File: config.mk
export PLATFORM = ihp-sg13g2
export DESIGN_NAME = lcd_bus_monitor
export DESIGN_NICKNAME = d
export VERILOG_FILES = /design/src/rtl/lcd_bus_monitor.sv
export SDC_FILE = /design/constraint.sdc
export NUM_CORES = 1
export LEC_CHECK = 0
export BUFFER_PORTS_ARGS = -buffer_cell sg13g2_buf_4
export CORE_MARGIN = 22
export CORE_UTILIZATION = 45
export DETAILED_ROUTE_END_ITERATION = 8
export GPL_TIMING_DRIVEN = 0
export PLACE_DENSITY_LB_ADDON = 0.08
export SLEW_MARGIN = 20
export SYNTH_ARGS = -nofsm -noshare
export SYNTH_HDL_FRONTEND = slang
export SYNTH_SLANG_ARGS = --single-unit
File: constraint.sdc
create_clock -name clk -period 1.6 [get_ports clk]
set_input_delay 0.08 -clock clk [delete_from_list [all_inputs] [get_ports clk]]
set_output_delay 0.08 -clock clk [all_outputs]
set_load 0.005 [all_outputs]
File: src/rtl/lcd_bus_monitor.sv
// Passive monitor for a 4-bit HD44780-style LCD bus: it checks the init sequence and timing,
// then reassembles nibble pairs into bytes.
module lcd_bus_monitor #(
  parameter int unsigned E_MIN_CYC     = 12,
  parameter int unsigned INIT_GAP1_CYC = 205000,
  parameter int unsigned INIT_GAP2_CYC = 5000,
  parameter int unsigned CMD_GAP_CYC   = 2000,
  parameter int unsigned NIB_GAP_CYC   = 50
) (
  input  logic       clk,
  input  logic       reset,
  input  logic       lcde,
  input  logic       lcdrs,
  input  logic       lcdrw,
  input  logic [3:0] lcddat,
  input  logic       clear_err,
  output logic       init_done,
  output logic       byte_valid,
  output logic [7:0] byte_data,
  output logic       byte_rs,
  output logic [3:0] err
);

  typedef enum logic [2:0] {S_INIT1, S_INIT2, S_INIT3, S_INIT4, S_HI, S_LO} state_t;

  localparam logic [19:0] CNT_MAX = 20'hFFFFF;
  localparam logic [19:0] E_MIN   = 20'(E_MIN_CYC);
  localparam logic [19:0] GAP1    = 20'(INIT_GAP1_CYC);
  localparam logic [19:0] GAP2    = 20'(INIT_GAP2_CYC);
  localparam logic [19:0] GAP_CMD = 20'(CMD_GAP_CYC);
  localparam logic [19:0] GAP_NIB = 20'(NIB_GAP_CYC);

  logic        lcde_q, lcdrs_q, lcdrw_q;
  logic [3:0]  lcddat_q;
  logic        rise, fall;
  logic [19:0] high_cnt, gap_cnt, req_gap;
  state_t      state, state_next;
  logic [3:0]  hi_nib;
  logic [3:0]  err_set;
  logic        init_set, hi_load, byte_load;

  // NOTE: sequential state uses non-blocking assignments so every register samples pre-edge values.
  always_ff @(posedge clk or posedge reset) begin
    if (reset) begin
      lcde_q   <= 1'b0;
      lcdrs_q  <= 1'b0;
      lcdrw_q  <= 1'b0;
      lcddat_q <= 4'h0;
    end else begin
      lcde_q   <= lcde;
      lcdrs_q  <= lcdrs;
      lcdrw_q  <= lcdrw;
      lcddat_q <= lcddat;
    end
  end

  assign rise = ~lcde_q & lcde;
  assign fall = lcde_q & ~lcde;

  // The gap counter starts saturated so the very first strobe never looks early.
  always_ff @(posedge clk or posedge reset) begin
    if (reset) begin
      high_cnt <= '0;
      gap_cnt  <= CNT_MAX;
    end else begin
      if (rise)                              high_cnt <= '0;
      else if (lcde_q && high_cnt != CNT_MAX) high_cnt <= high_cnt + 20'd1;
      if (fall)                              gap_cnt  <= '0;
      else if (!lcde_q && gap_cnt != CNT_MAX) gap_cnt  <= gap_cnt + 20'd1;
    end
  end

  always_comb begin
    case (state)
      S_INIT2:       req_gap = GAP1;
      S_INIT3:       req_gap = GAP2;
      S_INIT4, S_HI: req_gap = GAP_CMD;
      S_LO:          req_gap = GAP_NIB;
      default:       req_gap = '0;
    endcase
  end

  always_ff @(posedge clk or posedge reset) begin
    if (reset) state <= S_INIT1;
    else       state <= state_next;
  end

  // NOTE: every output of this block gets a default first, so no path can infer a latch.
  always_comb begin
    state_next = state;
    err_set    = '0;
    init_set   = 1'b0;
    hi_load    = 1'b0;
    byte_load  = 1'b0;
    if (rise && gap_cnt < req_gap) err_set[1] = 1'b1;
    if (fall) begin
      if (high_cnt < E_MIN) err_set[0] = 1'b1;
      if (lcdrw_q) begin
        err_set[3] = 1'b1;
      end else begin
        case (state)
          S_INIT1, S_INIT2, S_INIT3: begin
            if (lcddat_q == 4'h3) begin
              state_next = state_t'(state + 3'd1);
            end else begin
              err_set[2] = 1'b1;
              state_next = S_INIT1;
            end
          end
          S_INIT4: begin
            if (lcddat_q == 4'h2) begin
              init_set   = 1'b1;
              state_next = S_HI;
            end else begin
              err_set[2] = 1'b1;
              // 0x3 looks like a repeated function-set; stay put instead of restarting.
              state_next = (lcddat_q == 4'h3) ? S_INIT4 : S_INIT1;
            end
          end
          S_HI: begin
            hi_load    = 1'b1;
            state_next = S_LO;
          end
          S_LO: begin
            byte_load  = 1'b1;
            state_next = S_HI;
          end
          default: state_next = S_INIT1;
        endcase
      end
    end
  end

  // NOTE: hi_nib is reset as well, so a reset mid-byte can never leak a stale half into a later byte.
  always_ff @(posedge clk or posedge reset) begin
    if (reset) begin
      init_done  <= 1'b0;
      byte_valid <= 1'b0;
      byte_data  <= 8'h00;
      byte_rs    <= 1'b0;
      hi_nib     <= 4'h0;
      err        <= 4'h0;
    end else begin
      if (init_set) init_done <= 1'b1;
      if (hi_load)  hi_nib    <= lcddat_q;
      byte_valid <= byte_load;
      if (byte_load) begin
        byte_data <= {hi_nib, lcddat_q};
        byte_rs   <= lcdrs_q;
      end
      err <= (clear_err ? 4'h0 : err) | err_set;
    end
  end

endmodule

After elaboration in Yosys (flattened, before gate mapping)
Cells that the tools add are included.
{"block": "classes", "n_lt_le_gt_ge": 2, "bitwise": 6, "muxes": 29, "eq_ne": 9, "n_addsub": 3, "reduce_logical": 10}
{"op": "20-bit two-way mux", "count": 4}
{"op": "18-bit one-hot mux with 4 select lines", "count": 1}
{"op": "20-bit by 1-bit adder with 20-bit output, second input constant", "count": 2}
{"op": "20-bit inequality test, second input constant", "count": 2}
{"op": "20-bit less-than comparator", "count": 1}
{"op": "20-bit by 4-bit less-than comparator with 1-bit output, second input constant", "count": 1}
{"op": "1-bit two-way mux", "count": 17}
{"op": "3-bit one-hot mux with 4 select lines", "count": 1}
{"op": "4-bit by 2-bit equality test with 1-bit output, second input constant", "count": 2}
{"op": "3-bit by 2-bit equality test with 1-bit output, second input constant", "count": 2}
{"op": "3-bit equality test, second input constant", "count": 2}
{"op": "3-bit two-way mux", "count": 2}
{"op": "2-bit two-way mux", "count": 2}
{"op": "4-bit two-way mux", "count": 1}
{"op": "4-bit OR", "count": 1}
{"op": "2-bit nonzero test", "count": 2}
{"op": "3-bit by 1-bit adder with 3-bit output, second input constant", "count": 1}
{"op": "3-bit by 1-bit equality test with 1-bit output, second input constant", "count": 1}
{"op": "1-bit logical AND", "count": 3}
{"op": "3-bit logical NOT", "count": 1}
{"op": "1-bit NOT", "count": 3}
{"op": "3-bit OR reduction", "count": 1}
{"op": "1-bit bitwise AND", "count": 2}
{"op": "1-bit one-hot mux with 2 select lines", "count": 1}
{"op": "other kinds (3)", "count": 3}
{"block": "totals", "register_bits": 69}

Depth between registers and ports, before layout
Gate-level depths: netlist of the first run.
{"block": "logic_depth", "word_depth": 7, "depth_mapped": 8, "mapped_depth_nobuf": 6}

Worst setup path after synthesis of the first run
Ideal clock, no wire load.
{"block": "synth_timing", "path_type": "flip-flop to flip-flop", "start": "reg high_cnt[2]", "end": "reg high_cnt[6]", "stages_incl_launch_ff": 9, "required_ns": 1.481, "setup_slack_ns": 0.286, "n_path_buf": 2, "t_arrival_ns": 1.195, "synth_period_minus_slack_ns": 1.314, "path_cell_list": "dfrbpq_1 -> nand3_1 -> nor3_2 -> and4_1 -> buf_8 -> a21oi_2 -> buf_8 -> a21o_1 -> a21o_1"}
{"block": "synth_between", "elab_chain_cells": 3}
{"element": "start, declared", "line": "36", "text": "logic [19:0] high_cnt, gap_cnt, req_gap;"}
{"element": "start signal, assigned", "line": "67", "text": "else if (lcde_q && high_cnt != CNT_MAX) high_cnt <= high_cnt + 20'd1;"}
{"element": "20-bit by 1-bit adder with 20-bit output / 20-bit inequality test (equally long branches)", "line": "67"}
{"element": "20-bit two-way mux / 1-bit logical AND (equally long branches)", "line": "67"}
{"element": "20-bit two-way mux / 2-bit nonzero test (equally long branches)"}
Parallel ways exist; a longest one is shown, timed or not. The select of a mux whose other input is x is not followed.
A chain may end at the register's enable or synchronous reset.

Worst setup path after layout of the first run
{"block": "layout_timing", "start": "reg high_cnt[4]", "end": "reg high_cnt[6]"}
The elaborated chain is that of the path after synthesis.

==> results of run 1 <==
==> worst max-delay path by stage <==
stage | startpoint | end | slack [ns] | depth (start not counted)
after detailed placement | gap_cnt[0]$_DFFE_PP1P_ | gap_cnt[11]$_DFFE_PP1P_ | -0.05 | 8
final | high_cnt[4]$_DFFE_PP0P_ | high_cnt[6]$_DFFE_PP0P_ | 0.03 | 14
after global routing | high_cnt[3]$_DFFE_PP0P_ | high_cnt[6]$_DFFE_PP0P_ | -0.08 | 14
after CTS | high_cnt[11]$_DFFE_PP0P_ | high_cnt[10]$_DFFE_PP0P_ | 0.01 | 9
after floorplan | reset | byte_data[0]$_DFFE_PP0P_ | 0.11 | 1
after global placement | reset | gap_cnt[9]$_DFFE_PP1P_ | -0.43 | 2
==> cells in the mapped netlist, types with 5 or more instances <==
library cell  instances  share of area (%)
dfrbpq_1             69                 51
o21ai_1              41                5.6
nand2_1              31                3.4
nor2_1               31                3.4
inv_1                28                2.3
nor3_1               26                3.6
a21oi_1              21                2.9
mux2_1               16                4.4
nand3_1              15                2.1
a21o_1               14                2.7
nand2b_1             13                1.8
a22oi_1              11                1.8
buf_1                11                1.2
nand4_1               9                1.5
nor4_1                9                1.5
nor2b_1               8                1.1
or2_1                 8                1.1
and2_1                5               0.69
nand3b_1              5               0.96
xnor2_1               5                1.1
==> per-stage QoR <==
stage	cell area, um^2	power [mW]	hold slack, ns	setup TNS [ns]
after floorplan	6620	2.58	0.112	0
after global placement	6970	2.66	0.172	-28.88
after detailed placement	7160	2.68	0.173	-0.170
after CTS	7770	3.97	0.0285	0
after global routing	7990	4.08	0.0243	-0.103
final	7990	3.97	0.0343	0
==> power groups by stage <==
stage / Sequential [mW] / Clock, mW / Combinational (mW)
after global placement: 2.44 / 0 / 0.222
after global routing: 2.42 / 1.37 / 0.289
after floorplan: 2.42 / 0 / 0.155
after CTS: 2.41 / 1.30 / 0.258
after detailed placement: 2.43 / 0 / 0.243
final: 2.42 / 1.29 / 0.261
==> metal layers <==
layer   vias to the layer above  routed length [um]
Metal5                        -                   0
Metal4                        0                 616
Metal3                      113                5600
Metal2                     1521                7200
Metal1                     1693                   -
==> cell families (layout without fill, tap and decap cells) <==
logic type      count (synthesis)  in the layout  share of synthesized area, %
flops                          69             69                          51.1
xor+xnor                        9              9                          1.97
simple gates                  173            173                          23.9
compound gates                 92             92                          14.1
mux                            16             16                          4.39
buf+inv                        44            158                          4.63
==> sequential cells by signal (all words and copies together) (netlist names), 3 cells and up <==
| signal | count |
|---|---|
| byte_data | 8 |
| gap_cnt | 20 |
| lcddat_q | 4 |
| state | 3 |
| hi_nib | 4 |
| err | 4 |
| high_cnt | 20 |
==> critical path: cells and delay by family, from the launching register on <==
family | cells | cell delay (ns)
buffers and inverters | 10 | 0.71
and+or+nand+nor | 2 | 0.27
AOI/OAI and AO/OA | 2 | 0.26
DFF | 1 | 0.22
==> area by class of cell <==
| cell class | count | area (um^2) |
|---|---|---|
| Buffer | 16 | 154 |
| Clock buffer | 17 | 392 |
| Clock inverter | 11 | 59.9 |
| Fill cell | 783 | 6180 |
| Inverter | 28 | 152 |
| Multi-Input combinational cell | 290 | 2960 |
| Sequential cell | 69 | 3390 |
| Timing Repair Buffer | 86 | 884 |
==> what timing repair did <==
| item | CTS | global route |
|---|---|---|
| hold buffers | 8 | 0 |
| gates cloned | 0 | 0 |
| pin swaps | 2 | 8 |
| resized for setup | 1 | 13 |
| setup endpoints to repair | 15 | 25 |
| setup buffers | 4 | 24 |
| hold endpoints to repair | 9 | 0 |
==> placed cells by master (no fill, tap or decap), types with 13 or more instances in the layout <==
cell type / n
dfrbpq_1: 64
buf_1: 61
o21ai_1: 41
inv_1: 39
nor2_1: 31
nand2_1: 31
buf_4: 26
nor3_1: 24
a21oi_1: 21
buf_8: 18
mux2_1: 16
nand3_1: 15
a21o_1: 14
nand2b_1: 13
==> flow_summary.ini, run 1 <==
[global_route]
metal4_usage_pct = 0.289
grt.total_usage_pct = 6.79
antenna_found_initial = 0
first_global_vias = 3249
top_usage_layer = Metal2
grt_overflow = 0
grt_pass1_wl_um = 20700
use_metal2_pct = 17.6
grt_max_degree = 17
use_metal3_pct = 10.2

[critical_path]
worst_ep_required_time_ns = 1.82
start_kind = flip-flop
crit_chain = nand3_1 > buf_1 > buf_1 > buf_1 > buf_1 > buf_1 > buf_1 > buf_1 > buf_1 > buf_1 > buf_1 > or2_1 > a21o_1 > a21o_1
reg2reg_from = high_cnt[4]$_DFFE_PP0P_
path_class = flip-flop to flip-flop
cp.arrival_ns = 1.79
cp_common_cell = buf_1
ff2ff_path_depth = 14
worstPathMaxFanout = 7
r2r_slack_ns = 0.03
rr_endpoint = high_cnt[6]$_DFFE_PP0P_
crit_path_max_incr_delay_ns = 0.22
endpoint_kind = flip-flop
critPathSlowestCell = dfrbpq_2

[power_and_ir_drop]
p_clk_share_pct = 32.5
p_int_mw = 3.25
p_seq_share_pct = 60.9
static-leakage-power_nw = 430
combPwrFrac_pct = 6.6
switching_share_pct = 18.0
peakVddDrop_uv = 9490
netSwitchingPower_mw = 0.713
power_density_mw_per_mm2 = 496

[synth]
synth_area_mm2 = 0.00662
ys_seq_area_share_pct = 51.1
avgSynthCellArea_um2 = 16.4
yosysWarningCount = 1
synthCells = 403
synth_ff_type = dfrbpq_1
synthDistinctLibCells = 31
syn_nets = 413
ys_ff_latch = 69

[min_path]
holdPathStages = 3
holdCritPathClass = input pin to flip-flop
holdPathEnd = high_cnt[19]$_DFFE_PP0P_
min_from = lcde

[routing]
drt_first_pass_iters = 5
initialDrtViolationCount = 182
routed_wl_um = 13400
wl_per_cell_um = 25.9
dr_total_vias = 3327
route.detailed.drc = 0
postRouteAntennaNets = 0
vias_per_cell = 6.44

[die]
num_io_pins = 25
tap-cell-count = 0
die_h_um = 165
core_mm2 = 0.0142
initial_core_util_pct = 46.7
die_x_um = 165
rows = 31
dieArea_mm2 = 0.0273

[timing]
tightestPinTransition_ns = 0.414
min_period_ns = 1.57
fmax_mhz = 637
drv_fanout = 1
fin_skew_ns = 0.00389
finalHoldViolations = 0
final-setup-viol-count = 0
relSlewSlack_pct = 83.5
fin_crit_sh_pct = 98.1
worst_slack_ns = 0.0298
slew_violations = 0

[placed_design]
dp_hpwl_um = 9430
preCtsSetupSlack_ns = -0.0484
place.gp.congestion = 0.459
dp.cells = 453
port_buffers = 24

[clocking]
cts_tree = done
cts-buffers-inserted = 17
clockBufferDepth = 2
root_buffer = buf_4
cts_sinks = 69
htreeDepth = 4
clkTransAtPathRegs_ns = 0.03
clk_latency_ns = 0.33

[layout]
final_util_pct = 56.4
area_growth_pct = 20.7
drive_above_1_share_pct = 12.2
layout.cells.non_filler = 517
diodes = 0
num-nets-final = 518

[status]
outcome = finished with violations
violations = fanout limit

[job]
cap_violations = 0
(Power assumes the default switching activity.)
==> run 2: changes to the inputs <==
- CORE_MARGIN: 22 -> 20
- REMOVE_ABC_BUFFERS: unset -> 1
==> run 2 against run 1 <==
Net effect:
- the flow still finishes with violations (fanout limit)
- register-to-register slack improved by 0.04 ns
- clock-buffer cell count unchanged
- combinational power decreased by 5%
- critical path depth decreased by 7
- utilization decreased by 2.1 points
- global-route usage decreased by 0.22 points
- sequential cell count unchanged
- cell count decreased by 6.0%
- routed wire length decreased by 9.8%
- total power decreased by 0.64%
- sequential power about the same
- worst hold slack improved by 0.16 ns
- largest cell class unchanged
==> flow_summary.ini, run 2 (same netlist as run 1, synthesis figures left out) <==
[timing]
rsz0062_at_grt = false
relSlewSlack_pct = 82.6
worst_slack_ns = 0.0723
finalHoldViolations = 0
min_period_ns = 1.53
slew_violations = 0
tightestPinTransition_ns = 0.438
fin_skew_ns = 0.0124
final-setup-viol-count = 0
fmax_mhz = 655
drv_fanout = 1
fin_crit_sh_pct = 95.5
whs_ns = 0.193

[global_route]
grt.total_usage_pct = 6.57
grt_overflow = 0
grt_max_degree = 17
grt_pass1_wl_um = 19400
first_global_vias = 3120
antenna_found_initial = 0

[layout]
final_util_pct = 54.3
num-fill-cells = 783
final_cell_mix = dfrbpq_1, o21ai_1, inv_1
area_growth_pct = 16.3
num-nets-final = 487
drive_above_1_share_pct = 10.9
regArea_mm2 = 0.00338
top_regs = gap_cnt: 20 flops, high_cnt: 20 flops, byte_data: 8 flops
finalInstanceArea_mm2 = 0.00770
multi_input_area_mm2 = 0.00294
final_common_cell = dfrbpq_1
diodes = 0

[clocking]
cts_tree = done
clk_latency_ns = 0.34
root_buffer = buf_4
cts-buffers-inserted = 17
clkTransAtPathRegs_ns = 0.03
clockBufferDepth = 2
cts_sinks = 69
htreeDepth = 4

[power_and_ir_drop]
power_density_mw_per_mm2 = 512
peakVddDrop_uv = 23200
p_total_mw = 3.94
static-leakage-power_nw = 448

[routing]
wl_per_cell_um = 24.9
dr_total_vias = 3104
postRouteAntennaNets = 0
routed_wl_um = 12100
vias_per_cell = 6.39
wl_metal4_um = 144
drt-metal2-wl_um = 6230
route.detailed.drc = 0
initialDrtViolationCount = 184
drt_first_pass_iters = 4
route.metal3.wl_um = 5730

[die]
die_h_um = 161
initial_core_util_pct = 46.7
num_io_pins = 25
core_mm2 = 0.0142
tap-cell-count = 0
die_x_um = 161
dieArea_mm2 = 0.0260
rows = 31

[placed_design]
place.gp.congestion = 0.480
dp_hpwl_um = 8780
preCtsSetupSlack_ns = -0.457
port_buffers = 24
postPlaceCellArea_mm2 = 0.00704

[critical_path]
critPathSlowestCell = and4_1
start_kind = flip-flop
crit_chain = nand4_1 > nor3_1 > and4_1 > a21oi_2 > buf_2 > and3_1 > mux2_1
ff2ff_path_depth = 7
reg2reg_from = high_cnt[11]$_DFFE_PP0P_
crit_end = high_cnt[13]$_DFFE_PP0P_
crit_path_max_incr_delay_ns = 0.29
path_class = flip-flop to flip-flop
r2r_slack_ns = 0.07
worstPathMaxFanout = 8
rr_endpoint = high_cnt[13]$_DFFE_PP0P_
crit_start = high_cnt[11]$_DFFE_PP0P_
worst_ep_required_time_ns = 1.82
cp.arrival_ns = 1.75
endpoint_kind = flip-flop

[job]
cap_violations = 0

[status]
violations = fanout limit
outcome = finished with violations

[min_path]
holdCritPathClass = input pin to async pin
==> run 2: cell count changes in the layout (fill, tap and decap cells not counted), sizes merged <==
cell / before / now
buf: 111 / 80
==> run 2: stage by stage <==
step,cells,TNS [ns]
finish,486,0
floorplan,387,0
global route,486,0
CTS,483,0
detailed placement,442,-4.63
global placement,411,-43.42
==> run 2: worst min-delay path by stage <==
stage	startpoint	endpoint	slack [ns]	cells past startpoint
after floorplan	lcddat[0]	lcddat_q[0]$_DFF_PP0_	0.11	0
after global placement	lcdrs	lcdrs_q$_DFF_PP0_	0.17	1
after detailed placement	lcddat[3]	lcddat_q[3]$_DFF_PP0_	0.17	1
after CTS	reset	byte_valid$_DFF_PP0_	0.19	3
after global routing	lcdrw	lcdrw_q$_DFF_PP0_	0.18	2
final	reset	byte_valid$_DFF_PP0_	0.19	3
==> run 2: metal layers <==
| metal | up-vias | part of all wire [%] | GRT usage, % |
|---|---|---|---|
| Metal5 | - | 0 | 0 |
| Metal3 | 29 | 47 | 10.7 |
| Metal4 | 0 | 1.2 | 0.105 |
| Metal2 | 1448 | 51 | 16.1 |
| Metal1 | 1627 | - | - |
==> run 2: layout make-up <==
| class | instances | share of cell area [%] |
|---|---|---|
| Inverter | 28 | 1.98 |
| Sequential cell | 69 | 43.9 |
| Multi-Input combinational cell | 290 | 38.1 |
| Timing Repair Buffer | 71 | 10.1 |
| Clock inverter | 11 | 0.777 |
| Clock buffer | 17 | 5.09 |
==> run 2: worst max-delay path: cells and delay by family, from the launching register on <==
kind / cells / cell delay [ns]
mux: 1 / 0.13
flops: 1 / 0.24
simple gates: 4 / 0.77
compound gates: 1 / 0.12
buf+inv: 1 / 0.15
==> run 2: timing repair <==
| action | CTS | global route |
|---|---|---|
| setup buffers | 5 | 3 |
| endpoints found under the hold margin | 9 | 0 |
| pin swaps | 2 | 1 |
| hold buffers | 8 | 0 |
| endpoints found under the setup margin | 24 | 28 |
| gates resized for setup | 2 | 4 |
==> run 2: report_power, final <==
part           internal [mW]  switching, mW
sequential              2.36         0.0585
clock                  0.774          0.504
combinational          0.112          0.135
==> run 3: changes to the inputs <==
- ABC_AREA: unset -> 1
==> run 3 against run 2 <==
Net effect:
- the run ends with fanout limit, setup timing unresolved
- die area increased by 0.75%
- non-clock buffer count increased by 131
- global-route usage increased by 1.2 points
- worst setup slack got worse by 0.60 ns
- largest cell class unchanged
- largest power group unchanged
- cell count increased by 38%
==> flow_summary.ini, run 3 <==
[status]
outcome = finished with violations
violations = fanout limit, setup timing

[global_route]
first_global_vias = 3767
grt_overflow = 0
grt.total_usage_pct = 7.78
grt_max_degree = 17
grt_pass1_wl_um = 23300
antenna_found_initial = 0

[synth]
ys_ff_latch = 69
synth_area_mm2 = 0.00669
synth_top_cell_by_area = dfrbpq_1
synth_ff_type = dfrbpq_1
synth_top_cell_area_share_pct = 50.6
synth_area_leaders = dfrbpq_1, nand2_1, nand3_1
ys_seq_area_share_pct = 50.6
synthDistinctLibCells = 26
avgSynthCellArea_um2 = 14.8
synthTopCellsByCount = nand2_1, dfrbpq_1, nand3_1, inv_1, o21ai_1
synthCells = 453
synth.most_common_cell = nand2_1
yosysWarningCount = 1

[critical_path]
crit_start = gap_cnt[0]$_DFFE_PP1P_
start_kind = flip-flop
worst_ep_required_time_ns = 1.82
cp.arrival_ns = 2.35
worstPathMaxFanout = 3
reg2reg_from = gap_cnt[0]$_DFFE_PP1P_
path_class = flip-flop to flip-flop
endpoint_kind = flip-flop
ff2ff_path_depth = 25
r2r_slack_ns = -0.53
rr_endpoint = gap_cnt[11]$_DFFE_PP1P_

[die]
num_io_pins = 25
rows = 31
die_x_um = 162
dieArea_mm2 = 0.0262
die_h_um = 162
initial_core_util_pct = 47.0
tap-cell-count = 0
core_mm2 = 0.0142

[placed_design]
port_buffers = 24
place.gp.congestion = 0.489
preCtsSetupSlack_ns = -1.10
dp_hpwl_um = 8460

[clocking]
root_buffer = buf_4
cts_tree = done
clockBufferDepth = 2
clk_latency_ns = 0.33
htreeDepth = 4
clkTransAtPathRegs_ns = 0.03
cts-buffers-inserted = 17
cts_sinks = 69

[timing]
rsz0062_at_grt = true
fin_crit_sh_pct = 133
relSlewSlack_pct = 90.3
fmax_mhz = 469
finalHoldViolations = 0
fin_skew_ns = 0.00602
drv_fanout = 1
final-setup-viol-count = 40
min_period_ns = 2.13
slew_violations = 0
tightestPinTransition_ns = 0.243
worst_slack_ns = -0.531

[power_and_ir_drop]
peakVddDrop_uv = 9320
power_density_mw_per_mm2 = 540
static-leakage-power_nw = 390

[routing]
postRouteAntennaNets = 0
routed_wl_um = 14600
route.detailed.drc = 0
initialDrtViolationCount = 196
wl_per_cell_um = 21.8
drt_first_pass_iters = 4
vias_per_cell = 5.62
dr_total_vias = 3762

[layout]
diodes = 0
area_growth_pct = 35.3
final_common_cell = buf_1
top_regs = gap_cnt: 20 flops, high_cnt: 20 flops, byte_data: 8 flops
num-nets-final = 670
final_cell_mix = buf_1, nand2_1, nand3_1
final_util_pct = 63.6
drive_above_1_share_pct = 20.6

[job]
cap_violations = 0

[min_path]
holdCritPathClass = input pin to async pin
==> run 3: what timing repair did <==
item,4_1_cts,5_1_grt
endpoints found under the hold margin,11,0
pin swaps,25,29
setup buffers,169,16
hold buffers,8,0
setup endpoints to repair,58,48
gates resized for setup,54,32
==> run 3: logic make-up (layout without fill, tap and decap cells) <==
group	Yosys count	count (layout)	share of synthesized area, %
compound gates	41	41	5.72
xor+xnor	5	5	1.09
flops	69	69	50.6
buf+inv	67	283	6.59
mux	5	5	1.36
simple gates	266	266	34.7
==> run 3: metal layers <==
| layer | global-route usage [%] | routed length, um | up-vias |
|---|---|---|---|
| Metal5 | 0 | 51 | - |
| Metal4 | 1.11 | 1000 | 8 |
| Metal3 | 11.5 | 6130 | 129 |
| Metal2 | 19.7 | 7440 | 1654 |
| Metal1 | - | - | 1971 |
==> run 3: report_power, final <==
part | internal, mW | total [mW] | switching (mW)
logic | 0.383 | 0.793 | 0.410
clock network | 0.773 | 1.29 | 0.515
registers | 2.67 | 2.81 | 0.140
total | 3.83 | 4.89 | 1.06
==> run 3: how the worst max path moves through the flow <==
stage | end
CTS | gap_cnt[9]$_DFFE_PP1P_
floorplan | high_cnt[11]$_DFFE_PP0P_
finish | gap_cnt[11]$_DFFE_PP1P_
detailed placement | high_cnt[0]$_DFFE_PP0P_
global placement | high_cnt[0]$_DFFE_PP0P_
global route | gap_cnt[11]$_DFFE_PP1P_
==> run 3: critical path, cell delays in order, from the launching register on <==
cell and delay [ns]:
dfrbpq_2 0.19, nor2_2 0.08, nand2b_2 0.07, nor2_2 0.07, nand2_2 0.07, nor2_2 0.09, nand2_2 0.07, buf_2 0.08
nor2_2 0.05, nand3_1 0.10, buf_1 0.09, buf_1 0.07, buf_1 0.07, buf_1 0.06, buf_1 0.07, buf_1 0.07
buf_1 0.07, buf_1 0.06, buf_1 0.06, buf_1 0.09, nor2_1 0.08, inv_1 0.06, nand2_1 0.05, nand3_1 0.10
nand3_1 0.08, nand2_2 0.05
==> run 3: cell type report <==
| type | instances | area (um^2) |
|---|---|---|
| timing repair buffer | 202 | 1910 |
| sequential | 69 | 3390 |
| clock inverter | 11 | 59.9 |
| clock buffer | 17 | 392 |
| multi-input combinational | 317 | 2980 |
| fill | 711 | 5180 |
| inverter | 53 | 305 |
==> run 3: through the flow <==
| step | setup TNS, ns | power, mW | area, um^2 | hold WS, ns | instances |
|---|---|---|---|---|---|
| after floorplan | -18.62 | 3.22 | 6530 | 0.112 | 439 |
| final | -14.05 | 4.89 | 9050 | 0.215 | 669 |
| after global routing | -19.93 | 5.12 | 9050 | 0.174 | 669 |
| after CTS | -12.13 | 4.86 | 8980 | 0.192 | 679 |
| after detailed placement | -41.70 | 3.46 | 7140 | 0.172 | 498 |
| after global placement | -81.60 | 3.44 | 6880 | 0.172 | 463 |
